<file path="config.mk">
export PLATFORM = ihp-sg13g2
export DESIGN_NAME = pc_gen
export DESIGN_NICKNAME = d
export VERILOG_FILES = /design/src/rtl/pc_pkg.sv /design/src/rtl/pc_ras.sv /design/src/rtl/pc_gen.sv
export SDC_FILE = /design/constraint.sdc
export NUM_CORES = 1
export LEC_CHECK = 0
export ABC_CLOCK_PERIOD_IN_PS = 1500
export BUFFER_PORTS_ARGS = -buffer_cell sg13g2_buf_2
export CORE_AREA = 18 18 194 197
export CTS_BUF_LIST = sg13g2_buf_16
export CTS_CLUSTER_DIAMETER = 80
export CTS_CLUSTER_SIZE = 5
export DETAILED_ROUTE_END_ITERATION = 8
export DIE_AREA = 0 0 212 215
export GPL_TIMING_DRIVEN = 0
export PLACE_DENSITY = 0.87
export SYNTH_ARGS = -nofsm -noshare
export SYNTH_HDL_FRONTEND = slang
export SYNTH_HIERARCHICAL = 1
export SYNTH_SLANG_ARGS = --single-unit
</file>
<file path="constraint.sdc">
create_clock -name clock -period 1.5 [get_ports clock]
set_clock_uncertainty 0.1 [all_clocks]
set_input_delay 0.075 -clock clock [delete_from_list [all_inputs] [get_ports clock]]
set_output_delay 0.075 -clock clock [all_outputs]
set_load 0.005 [all_outputs]
</file>
<file path="src/rtl/pc_pkg.sv">
// Shared definitions for the fetch PC generator.
// Step sizes, next-PC select encoding and RAS sizing helper.
package pc_pkg;

  localparam int STEP_C = 2;
  localparam int STEP_I = 4;

  typedef enum logic [2:0] {
    SEL_HOLD,
    SEL_TRAP,
    SEL_REDIR,
    SEL_RAS,
    SEL_SEQ
  } pc_sel_e;

  function automatic int ras_cw(input int depth);
    return $clog2(depth) + 1;
  endfunction

endpackage

</file>
<file path="src/rtl/pc_ras.sv">
// Return-address stack: circular buffer with a top pointer
// and a saturating live-entry count; data storage is not reset.
module pc_ras
  import pc_pkg::*;
#(
  parameter int XLEN  = 32,
  parameter int DEPTH = 4,
  localparam int PW   = $clog2(DEPTH),
  localparam int CW   = ras_cw(DEPTH)
) (
  input  logic            clock,
  input  logic            reset,
  input  logic            push_i,
  input  logic [XLEN-1:0] link_i,
  input  logic            pop_i,
  input  logic            flush_i,
  output logic [XLEN-1:0] top_o,
  output logic [CW-1:0]   count_o
);

  logic [PW-1:0]   top_q, top_d;
  logic [CW-1:0]   cnt_q, cnt_d;
  logic [XLEN-1:0] mem_q [DEPTH];
  logic            wr_en;
  logic [PW-1:0]   wr_ptr;

  always_comb begin
    top_d  = top_q;
    cnt_d  = cnt_q;
    wr_en  = 1'b0;
    wr_ptr = top_q + 1'b1;
    if (flush_i) begin
      cnt_d = '0;
    end else if (push_i) begin
      // A full stack wraps onto the oldest slot.
      wr_en = 1'b1;
      top_d = wr_ptr;
      if (cnt_q != CW'(DEPTH)) begin
        cnt_d = cnt_q + 1'b1;
      end
    end else if (pop_i && cnt_q != '0) begin
      top_d = top_q - 1'b1;
      cnt_d = cnt_q - 1'b1;
    end
  end

  always_ff @(posedge clock or negedge reset) begin
    if (!reset) begin
      top_q <= '0;
      cnt_q <= '0;
    end else begin
      top_q <= top_d;
      cnt_q <= cnt_d;
    end
  end

  always_ff @(posedge clock) begin
    if (wr_en && reset) begin
      mem_q[wr_ptr] <= link_i;
    end
  end

  assign top_o   = mem_q[top_q];
  assign count_o = cnt_q;

endmodule

</file>
<file path="src/rtl/pc_gen.sv">
// Fetch PC generator: trap, redirect, RAS-predicted return,
// sequential step, or hold, in that priority order.
module pc_gen
  import pc_pkg::*;
#(
  parameter int              XLEN      = 32,
  parameter logic [XLEN-1:0] RESET_VEC = '0,
  parameter int              RAS_DEPTH = 4,
  parameter int              C_EXT     = 1,
  localparam int             CW        = ras_cw(RAS_DEPTH)
) (
  input  logic            clock,
  input  logic            reset,
  input  logic            io_trap,
  input  logic [XLEN-1:0] io_trap_vec,
  input  logic            io_redirect,
  input  logic [XLEN-1:0] io_npc,
  input  logic            io_call,
  input  logic [XLEN-1:0] io_link,
  input  logic            io_ret,
  input  logic            io_is_c,
  input  logic            io_ready,
  output logic            io_valid,
  output logic [XLEN-1:0] io_pc,
  output logic [CW-1:0]   io_ras_count
);

  localparam logic [XLEN-1:0] AMASK =
    (C_EXT != 0) ? ~XLEN'(1) : ~XLEN'(3);
  localparam logic [XLEN-1:0] RST_PC = RESET_VEC & AMASK;

  logic [XLEN-1:0] pc_q, pc_d;
  logic            valid_q, valid_d;
  logic [XLEN-1:0] step;
  logic [XLEN-1:0] ras_top;
  logic [CW-1:0]   ras_cnt;
  logic            fire;
  logic            push;
  logic            pop;
  pc_sel_e         sel;

  always_comb begin
    fire = valid_q && io_ready;
    step = (C_EXT != 0 && io_is_c) ? XLEN'(STEP_C)
                                   : XLEN'(STEP_I);
    sel  = SEL_HOLD;
    if (io_trap) begin
      sel = SEL_TRAP;
    end else if (io_redirect) begin
      sel = SEL_REDIR;
    end else if (fire && io_ret && ras_cnt != '0) begin
      sel = SEL_RAS;
    end else if (fire) begin
      sel = SEL_SEQ;
    end
  end

  always_comb begin
    pc_d    = pc_q;
    valid_d = 1'b1;
    unique case (sel)
      SEL_TRAP:  pc_d = io_trap_vec & AMASK;
      SEL_REDIR: pc_d = io_npc & AMASK;
      SEL_RAS:   pc_d = ras_top & AMASK;
      SEL_SEQ:   pc_d = (pc_q + step) & AMASK;
      default:   pc_d = pc_q;
    endcase
  end

  assign push = io_redirect && io_call && !io_trap;
  assign pop  = (sel == SEL_RAS);

  pc_ras #(
    .XLEN  (XLEN),
    .DEPTH (RAS_DEPTH)
  ) u_ras (
    .clock   (clock),
    .reset   (reset),
    .push_i  (push),
    .link_i  (io_link),
    .pop_i   (pop),
    .flush_i (io_trap),
    .top_o   (ras_top),
    .count_o (ras_cnt)
  );

  always_ff @(posedge clock or negedge reset) begin
    if (!reset) begin
      pc_q    <= RST_PC;
      valid_q <= 1'b0;
    end else begin
      pc_q    <= pc_d;
      valid_q <= valid_d;
    end
  end

  assign io_pc        = pc_q;
  assign io_valid     = valid_q;
  assign io_ras_count = ras_cnt;

endmodule

</file>
==> results of run 1 <==
-- state kept, by name (all words and copies together), names as in the netlist --
register / count
io_valid: 1
u_ras/mem_q: 124
io_pc: 31
u_ras/count_o: 3
u_ras/top_q: 2
-- what timing repair did --
action	CTS	global route
gates cloned	0	0
pin swaps	31	62
gates resized for setup	126	57
hold buffers	40	1
setup buffers	49	49
hold endpoints to repair	132	1
setup endpoints to repair	160	146
-- report_power, final --
part           internal (µW)  total, µW  switching, µW
combinational           2210       3820           1610
sequential              7620       8330            706
clock                   4730       6630           1900
total                  14600      18800           4220
-- worst max path at each step --
stage | from | endpoint | slack (ps)
CTS | io_valid$_DFF_PN0_ | u_ras/top_q[1]$_DFFE_PN0P_ | 7
floorplan | io_redirect | u_ras/mem_q[0][10]$_DFFE_PP_ | 30
detailed placement | io_trap | u_ras/mem_q[0][30]$_DFFE_PP_ | -1140
global route | io_pc[7]$_DFFE_PN0P_ | io_pc[12]$_DFFE_PN0P_ | -300
global placement | io_trap | u_ras/mem_q[0][25]$_DFFE_PP_ | -420
finish | io_pc[5]$_DFFE_PN0P_ | io_pc[17]$_DFFE_PN0P_ | -300
-- worst max-delay path, stage by stage (launching register included) --
cell      delay, ps
dfrbpq_2        240
nand4_1         200
buf_2           140
nor4_2          120
buf_4           160
nand4_1         120
buf_2           130
o21ai_1         250
a22oi_1         200
-- routing by layer --
layer,global-route usage,wire [µm]
Metal2,0.3713,24480
Metal3,0.2057,21900
Metal4,0.03696,10360
Metal5,0.0006881,536
-- per-stage QoR --
stage,setup WS (ps),total power (µW),utilization
2_1_floorplan,26.29,10150,-
3_3_place_gp,-419.9,10910,0.5646
3_5_place_dp,-1140,11140,0.5772
4_1_cts,6.831,18010,0.7066
5_1_grt,-300.6,19080,0.7260
6_report,-297.1,18790,0.7260
-- layout make-up --
cell class / count / area share
Multi-Input combinational cell: 466 / 0.2993
Buffer: 45 / 0.03355
Timing Repair Buffer: 321 / 0.1676
Clock inverter: 1 / 0.0002402
Inverter: 47 / 0.01185
Tie cell: 126 / 0.04036
Clock buffer: 49 / 0.09809
Sequential cell: 161 / 0.3490
==> qor.yml, run 1 <==
place:
  placedCellCount: 1037
  dpl_cell_area_um2: 18020
  hpwlAfterDp_um: 30150
  gp_congestion: 0.4913
  portBuffers: 134
setup_path:
  path_max_fanout: 7
  r2r_cells: 8
  crit_arrival_ps: 1850
  cp_data_required_time_ps: 1550
  worstSetupEndpointType: "register"
  start_kind: "register"
  ff2ff_setup_slack_ps: -300
  crit_type: "reg2reg"
  r2r_end: "io_pc[17]$_DFFE_PN0P_"
  r2r-start: "io_pc[5]$_DFFE_PN0P_"
detailed_routing:
  avgViaCountPerCell: 7.583
  drtIter0Drc: 1031
  wire_per_inst_um: 47.11
  routed_wl_um: 57280
  num_vias: 9221
  drc: 0
  detail-route-antenna-nets: 0
  dr.pass1.iters: 5
finish:
  layout.nets: 1321
  diodes: 0
  drive_gt1_frac: 0.2730
  final_cell_count_no_fill: 1216
  layout-area-overhead-vs-synth_pct: 46.26
  mostFrequentLayoutCells: "167 x buf_2, 149 x dfrbpq_1, 125 x tiehi"
  mostFrequentLayoutCell: "buf_2"
  fillers: 1065
  regArea_um2: 7909
  fin_area_um2: 22660
  multiInputGateArea_um2: 6782
timing:
  finalSetupViolCount: 22
  drv_slew: 0
  hold_violations: 0
  rsz0062_at_grt: "yes"
  drv_fanout: 1
  finalSetupTns_ps: -2683
  whs_ps: 19.51
  setup_ws_ps: -297.1
  slew-limit-headroom: 0.8700
  max_clock_freq_mhz: 556.4
  min_period_ps: 1797
  worst-slew-pin-transition_ps: 325.9
  final.period_utilization: 1.198
synthesis:
  syn_area_um2: 15490
  avgSynthCellArea_um2: 21.34
  yosysWarnings: 4
  synth_cells: 726
cts:
  cts_tree: "built"
  root_buffer: "buf_16"
  cts.path.max_buffers: 3
  clk_latency_ps: 300
  cts_buffers: 49
  path_clk_slew_ps: 20
  numClockSinks: 161
  htreeDepth: 5
floorplanning:
  dieWidth_um: 212
  core_area_um2: 31210
  taps: 0
  die_h_um: 215
  ios: 140
  initial_core_util: 0.4964
  num_rows: 47
  die_area_um2: 45580
pwr:
  power.leakage_uw: 0.8042
  ir_worst_vdd_mv: 15.37
  powerDensity_nw_per_um2: 829.0
grt:
  grt_pass1_wl_um: 72540
  antenna_found_initial: 0
  overflow: 0
  grt_max_degree: 17
  grtUsageTotal: 0.1475
  grt_pass1_vias: 8464
outcome:
  outcome: "finished, violations left"
  violations: "fanout limit, setup timing"
worst_hold_path:
  hold_path_class: "in2async"
flow_run:
  cap_violations: 0
Note: power is estimated with default switching activity, not from simulation.
==> run 2, diff against run 1 <==
--- a/config.mk
+++ b/config.mk
@@ -8,7 +8,6 @@
 export ABC_CLOCK_PERIOD_IN_PS = 1500
 export BUFFER_PORTS_ARGS = -buffer_cell sg13g2_buf_2
 export CORE_AREA = 18 18 194 197
-export CTS_BUF_LIST = sg13g2_buf_16
 export CTS_CLUSTER_DIAMETER = 80
 export CTS_CLUSTER_SIZE = 5
 export DETAILED_ROUTE_END_ITERATION = 8
==> qor.yml, run 2 (synthesis gave the netlist of run 1 again) <==
detailed_routing:
  wl_metal2_um: 23940  # was 24,480 µm
  drtIter0Drc: 1238  # was 1,031
  wl_metal4_um: 9446  # was 10,360 µm
  dr.pass1.iters: 7  # was 5
  avgViaCountPerCell: 7.456  # was 7.583
  routed_wl_um: 55060  # was 57,280 µm
  detail-route-antenna-nets: 0  # unchanged
  drc: 0  # unchanged
  wl_metal3_um: 21170  # was 21,900 µm
  wire_per_inst_um: 43.91  # was 47.11 µm
  num_vias: 9350  # was 9,221
cts:
  path_clk_slew_ps: 30  # was 20 ps
  htreeDepth: 5  # unchanged
  cts.path.max_buffers: 3  # unchanged
  clk_latency_ps: 380  # was 300 ps
  cts_tree: "built"  # unchanged
  cts_buffers: 49  # unchanged
  root_buffer: "buf_8"  # was buf_16
  numClockSinks: 161  # unchanged
finish:
  mostFrequentLayoutCells: "161 x buf_2, 145 x dfrbpq_1, 125 x tiehi"  # was 167 x buf_2, 149 x dfrbpq_1, 125 x tiehi
  drive_gt1_frac: 0.2560  # was 0.2730
  largest-register: "u_ras/mem_q"  # unchanged
  largest_reg_flops: 124  # unchanged
  layout-area-overhead-vs-synth_pct: 44.06  # was 46.26%
  final_util: 0.7151  # was 0.7260
  final_cell_count_no_fill: 1254  # was 1,216
  mostFrequentLayoutCell: "buf_2"  # unchanged
  fin_area_um2: 22320  # was 22,660 µm²
  diodes: 0  # unchanged
  layout.nets: 1359  # was 1,321
setup_path:
  crit_type: "reg2reg"  # unchanged
  r2r-start: "io_pc[7]$_DFFE_PN0P_"  # was io_pc[5]$_DFFE_PN0P_
  path_max_fanout: 4  # was 7
  worstSetupEndpointType: "register"  # unchanged
  startpoint: "io_pc[7]$_DFFE_PN0P_"  # was io_pc[5]$_DFFE_PN0P_
  start_kind: "register"  # unchanged
  cp_data_required_time_ps: 1640  # was 1550 ps
  crit_arrival_ps: 1760  # was 1850 ps
pwr:
  power_uw: 16870  # was 18,790 µW
  ir_worst_vdd_mv: 7.270  # was 15.37 mV
  powerDensity_nw_per_um2: 755.8  # was 829.0 nW/µm²
  power.leakage_uw: 0.8048  # was 0.8042 µW
timing:
  drv_fanout: 1  # unchanged
  worst-slew-pin-transition_ps: 300.7  # was 325.9 ps
  rsz0062_at_grt: "yes"  # unchanged
  drv_slew: 0  # unchanged
  max_clock_freq_mhz: 616.8  # was 556.4 MHz
  setup_ws_ps: -121.2  # was -297.1 ps
  min_period_ps: 1621  # was 1797 ps
  finalSetupTns_ps: -746.0  # was -2683 ps
  finalSetupViolCount: 15  # was 22
  hold_violations: 0  # unchanged
  final.period_utilization: 1.081  # was 1.198
  slew-limit-headroom: 0.8801  # was 0.8700
outcome:
  violations: "fanout limit, setup timing"  # unchanged
  outcome: "finished, violations left"  # unchanged
floorplanning:
  die_area_um2: 45580  # unchanged
  initial_core_util: 0.4964  # unchanged
  num_rows: 47  # unchanged
  taps: 0  # unchanged
  dieWidth_um: 212  # unchanged
  die_h_um: 215  # unchanged
  core_area_um2: 31210  # unchanged
  ios: 140  # unchanged
grt:
  grt_pass1_wl_um: 70110  # was 72,540 µm
  overflow: 0  # unchanged
  grt_pass1_vias: 8508  # was 8,464
  grtUsageTotal: 0.1412  # was 0.1475
  antenna_found_initial: 0  # unchanged
  grt_max_degree: 17  # unchanged
place:
  dpl_cell_area_um2: 18020  # unchanged
  placedCellCount: 1037  # unchanged
  gp_congestion: 0.4913  # unchanged
  hpwlAfterDp_um: 30150  # unchanged
  portBuffers: 134  # unchanged
flow_run:
  cap_violations: 0  # unchanged
worst_hold_path:
  hold_start: "io_trap_vec[19]"
  hold_path_class: "in2reg"  # was in2async
[run 2: changes by cell type in the layout (fill, tap and decap cells not counted), moves of 6 or more]
cell and change:
buf_2 -6, buf_1 +11, buf_16 -38, buf_8 +30
dlygate4sd3_1 +39
[run 2: metrics by stage]
| step | setup WS, ps | hold slack [ps] |
|---|---|---|
| final | -121.2 | 48.91 |
| after global routing | -147.4 | 28.76 |
| after CTS | -3.669 | 5.857 |
| after detailed placement | -1140 | 192.2 |
| after global placement | -419.9 | 184.6 |
| after floorplan | 26.29 | 27.72 |
[run 2: report_power, final]
part / total, µW / internal (µW) / switching (µW)
Combinational: 3770 / 2230 / 1540
Clock: 4810 / 3170 / 1640
Sequential: 8280 / 7620 / 667
[run 2: routing by layer]
layer / vias to the layer above / part of all wire / track usage
Metal1: 3776 / - / -
Metal2: 4412 / 0.43 / 0.3582
Metal3: 1081 / 0.38 / 0.1960
Metal4: 81 / 0.17 / 0.03410
Metal5: - / 0.0092 / 0.0006117
[run 2: path summary, 6_finish.rpt]
| check | end | slack, ps | cells after the start |
|---|---|---|---|
| max in group asynchronous | io_pc[11]$_DFFE_PN0P_ | 770 | 4 |
| setup reg to reg | io_pc[28]$_DFFE_PN0P_ | -120 | 8 |
| hold / removal | io_pc[19]$_DFFE_PN0P_ | 50 | 4 |
| hold reg to reg | u_ras/mem_q[3][15]$_DFFE_PP_ | 220 | 1 |
| setup / recovery | io_pc[28]$_DFFE_PN0P_ | -120 | 8 |
| min in group asynchronous | io_pc[25]$_DFFE_PN0P_ | 170 | 3 |
[run 2: repair_timing]
action	in CTS	in global routing
pin swaps	30	46
setup buffers	40	55
endpoints found under the hold margin	158	0
hold buffers	80	0
gates resized for setup	111	55
endpoints found under the setup margin	160	114
[run 2: cell type report]
class,instances,area [µm²]
Clock inverter,1,5.443
Fill cell,1103,8892
Multi-Input combinational cell,466,6764
Sequential cell,161,7916
Buffer,44,689.5
Inverter,47,263.1
Clock buffer,49,1504
Timing Repair Buffer,360,4262
Tie cell,126,914.5
[run 2: worst max-delay path: stages (launching register included)]
cell,delay [ps]
dfrbpq_2,210
nand4_1,170
buf_2,140
nor4_2,270
nand4_1,160
buf_2,130
buf_2,90
o21ai_1,110
a22oi_1,110
==> run 3, diff against run 2 <==
--- a/config.mk
+++ b/config.mk
@@ -6,14 +6,14 @@
 export NUM_CORES = 1
 export LEC_CHECK = 0
 export ABC_CLOCK_PERIOD_IN_PS = 1500
-export BUFFER_PORTS_ARGS = -buffer_cell sg13g2_buf_2
-export CORE_AREA = 18 18 194 197
+export CORE_AREA = 18 18 186 189
 export CTS_CLUSTER_DIAMETER = 80
 export CTS_CLUSTER_SIZE = 5
 export DETAILED_ROUTE_END_ITERATION = 8
-export DIE_AREA = 0 0 212 215
+export DIE_AREA = 0 0 204 207
+export DONT_BUFFER_PORTS = 1
 export GPL_TIMING_DRIVEN = 0
-export PLACE_DENSITY = 0.87
+export PLACE_DENSITY = 0.88
 export SYNTH_ARGS = -nofsm -noshare
 export SYNTH_HDL_FRONTEND = slang
 export SYNTH_HIERARCHICAL = 1
==> constraint.sdc (replaced) <==
create_clock -name clock -period 1.5 [get_ports clock]
set_clock_uncertainty 0.1 [all_clocks]
set_input_delay 0.225 -clock clock [delete_from_list [all_inputs] [get_ports clock]]
set_output_delay 0.225 -clock clock [all_outputs]
set_load 0.005 [all_outputs]
==> qor.yml, run 3 (synthesis gave the netlist of run 1 again) <==
flow_run:
  cap_violations: 0  # unchanged
setup_path:
  worstSetupEndpointType: "register"  # unchanged
  start_kind: "register"  # unchanged
  crit_type: "reg2reg"  # unchanged
  cp_data_required_time_ps: 1640  # about the same
  path_max_fanout: 8  # was 4
  crit_arrival_ps: 1850  # was 1760 ps
  startpoint: "io_pc[5]$_DFFE_PN0P_"  # was io_pc[7]$_DFFE_PN0P_
  r2r-start: "io_pc[5]$_DFFE_PN0P_"  # was io_pc[7]$_DFFE_PN0P_
finish:
  largest_reg_flops: 124  # unchanged
  largest-register: "u_ras/mem_q"  # unchanged
  mostFrequentLayoutCells: "145 x dfrbpq_1, 125 x tiehi, 119 x mux2_1"  # was 161 x buf_2, 145 x dfrbpq_1, 125 x tiehi
  diodes: 0  # unchanged
  mostFrequentLayoutCell: "dfrbpq_1"  # was buf_2
  final_cell_count_no_fill: 1077  # was 1,254
  layout.nets: 1182  # was 1,359
  layout-area-overhead-vs-synth_pct: 33.21  # was 44.06%
  drive_gt1_frac: 0.1820  # was 0.2560
pwr:
  p_comb_frac: 0.208  # was 0.224
  power.share.clock: 0.287  # was 0.285
  ir_worst_vdd_mv: 6.384  # was 7.270 mV
  swShare: 0.2135  # was 0.2284
  p_int_uw: 12860  # was 13,020 µW
  power.leakage_uw: 0.7139  # was 0.8048 µW
  seq_power_share: 0.505  # was 0.491
  powerDensity_nw_per_um2: 792.5  # was 755.8 nW/µm²
  p_switching_uw: 3492  # was 3852 µW
place:
  portBuffers: 0  # was 134
  hpwlAfterDp_um: 29710  # was 30,150 µm
  gp_congestion: 0.5292  # was 0.4913
  placedCellCount: 897  # was 1,037
timing:
  max_clock_freq_mhz: 583.6  # was 616.8 MHz
  finalSetupViolCount: 41  # was 15
  finalSetupTns_ps: -3108  # was -746.0 ps
  hold_violations: 0  # unchanged
  worst-slew-pin-transition_ps: 317.5  # was 300.7 ps
  drv_fanout: 1  # unchanged
  drv_slew: 0  # unchanged
  final.period_utilization: 1.142  # was 1.081
  setup_ws_ps: -213.6  # was -121.2 ps
  rsz0062_at_grt: "yes"  # unchanged
  slew-limit-headroom: 0.8734  # was 0.8801
  min_period_ps: 1714  # was 1621 ps
cts:
  htreeDepth: 5  # unchanged
  root_buffer: "buf_8"  # unchanged
  path_clk_slew_ps: 30  # about the same
  cts_tree: "built"  # unchanged
  numClockSinks: 161  # unchanged
  cts.path.max_buffers: 3  # unchanged
  cts_buffers: 49  # unchanged
  clk_latency_ps: 380  # about the same
worst_hold_path:
  hold_path_class: "in2reg"  # unchanged
  hold_start: "io_npc[1]"  # was io_trap_vec[19]
detailed_routing:
  routed_wl_um: 47590  # was 55,060 µm
  num_vias: 8219  # was 9,350
  dr.pass1.iters: 5  # was 7
  drc: 0  # unchanged
  wire_per_inst_um: 44.18  # was 43.91 µm
  detail-route-antenna-nets: 0  # unchanged
  drtIter0Drc: 838  # was 1,238
  avgViaCountPerCell: 7.631  # was 7.456
grt:
  grt_pass1_wl_um: 61260  # was 70,110 µm
  overflow: 0  # unchanged
  grt_pass1_vias: 7563  # was 8,508
  grtUsageTotal: 0.1340  # was 0.1412
  antenna_found_initial: 1  # was 0
  grt_max_degree: 38  # was 17
floorplanning:
  die_h_um: 207  # was 215 µm
  ios: 140  # unchanged
  taps: 0  # unchanged
  dieWidth_um: 204  # was 212 µm
  die_area_um2: 42230  # was 45,580 µm²
  num_rows: 45  # was 47
  initial_core_util: 0.5437  # was 0.4964
  core_area_um2: 28500  # was 31,210 µm²
outcome:
  outcome: "finished, violations left"  # unchanged
  violations: "fanout limit, setup timing"  # unchanged
run 3: layout make-up:
cell class / instances / area (µm²)
sequential: 161 / 7916
fill: 1004 / 7856
multi-input combinational: 466 / 6786
timing repair buffer: 181 / 2497
clock buffer: 49 / 1504
tie: 126 / 914.5
buffer: 46 / 754.8
inverter: 47 / 261.3
clock inverter: 1 / 5.443
run 3: metrics by stage:
| step | cell area [µm²] | utilization | power [µW] | hold slack (ps) | setup slack (ps) |
|---|---|---|---|---|---|
| after CTS | 20060 | 0.7039 | 15940 | 11.30 | 0.2142 |
| final | 20640 | 0.7243 | 16360 | 40.61 | -213.6 |
| after global routing | 20640 | 0.7243 | 16720 | 26.80 | -250.4 |
| after floorplan | 16430 | - | 10160 | 177.7 | -116.2 |
| after global placement | 16430 | 0.5768 | 10710 | 184.5 | -434.4 |
| after detailed placement | 16780 | 0.5890 | 10960 | 185.5 | -1160 |
run 3: worst paths after layout:
path	to	slack, ps	depth (start not counted)
max	io_pc[19]$_DFFE_PN0P_	-210	8
min	io_pc[1]$_DFFE_PN0P_	40	4
max reg2reg	io_pc[19]$_DFFE_PN0P_	-210	8
min reg2reg	u_ras/mem_q[2][2]$_DFFE_PP_	220	1
max in group asynchronous	io_pc[16]$_DFFE_PN0P_	190	4
min in group asynchronous	io_pc[5]$_DFFE_PN0P_	450	2
run 3: timing repair:
item,in CTS,in global routing
gates resized for setup,127,46
hold buffers,50,0
hold endpoints to repair,177,0
pin swaps,27,47
setup endpoints to repair,160,129
setup buffers,34,46
run 3: power groups by stage:
| stage | combinational [µW] | clock (µW) | sequential [µW] |
|---|---|---|---|
| 3_3_place_gp | 2580 | 0 | 8140 |
| 6_report | 3390 | 4700 | 8260 |
| 4_1_cts | 3160 | 4600 | 8180 |
| 3_5_place_dp | 2750 | 0 | 8200 |
| 2_1_floorplan | 2210 | 0 | 7950 |
| 5_1_grt | 3520 | 4870 | 8340 |
run 3: metal layers:
metal   track usage  routed length [µm]  up-vias  part of all wire
Metal3       0.1934               18250      892              0.38
Metal5   0.00008245                 566        -             0.012
Metal4      0.03854                7676      100              0.16
Metal1            -                   -     3420                 -
Metal2       0.3257               21090     3807              0.44
run 3: worst max-delay path, cell delays in order, from the launching register on:
cell	delay, ps
dfrbpq_2	260
nand4_1	210
buf_2	140
nor4_2	170
buf_4	170
buf_1	100
nand4_1	180
a21o_1	150
a22oi_1	100
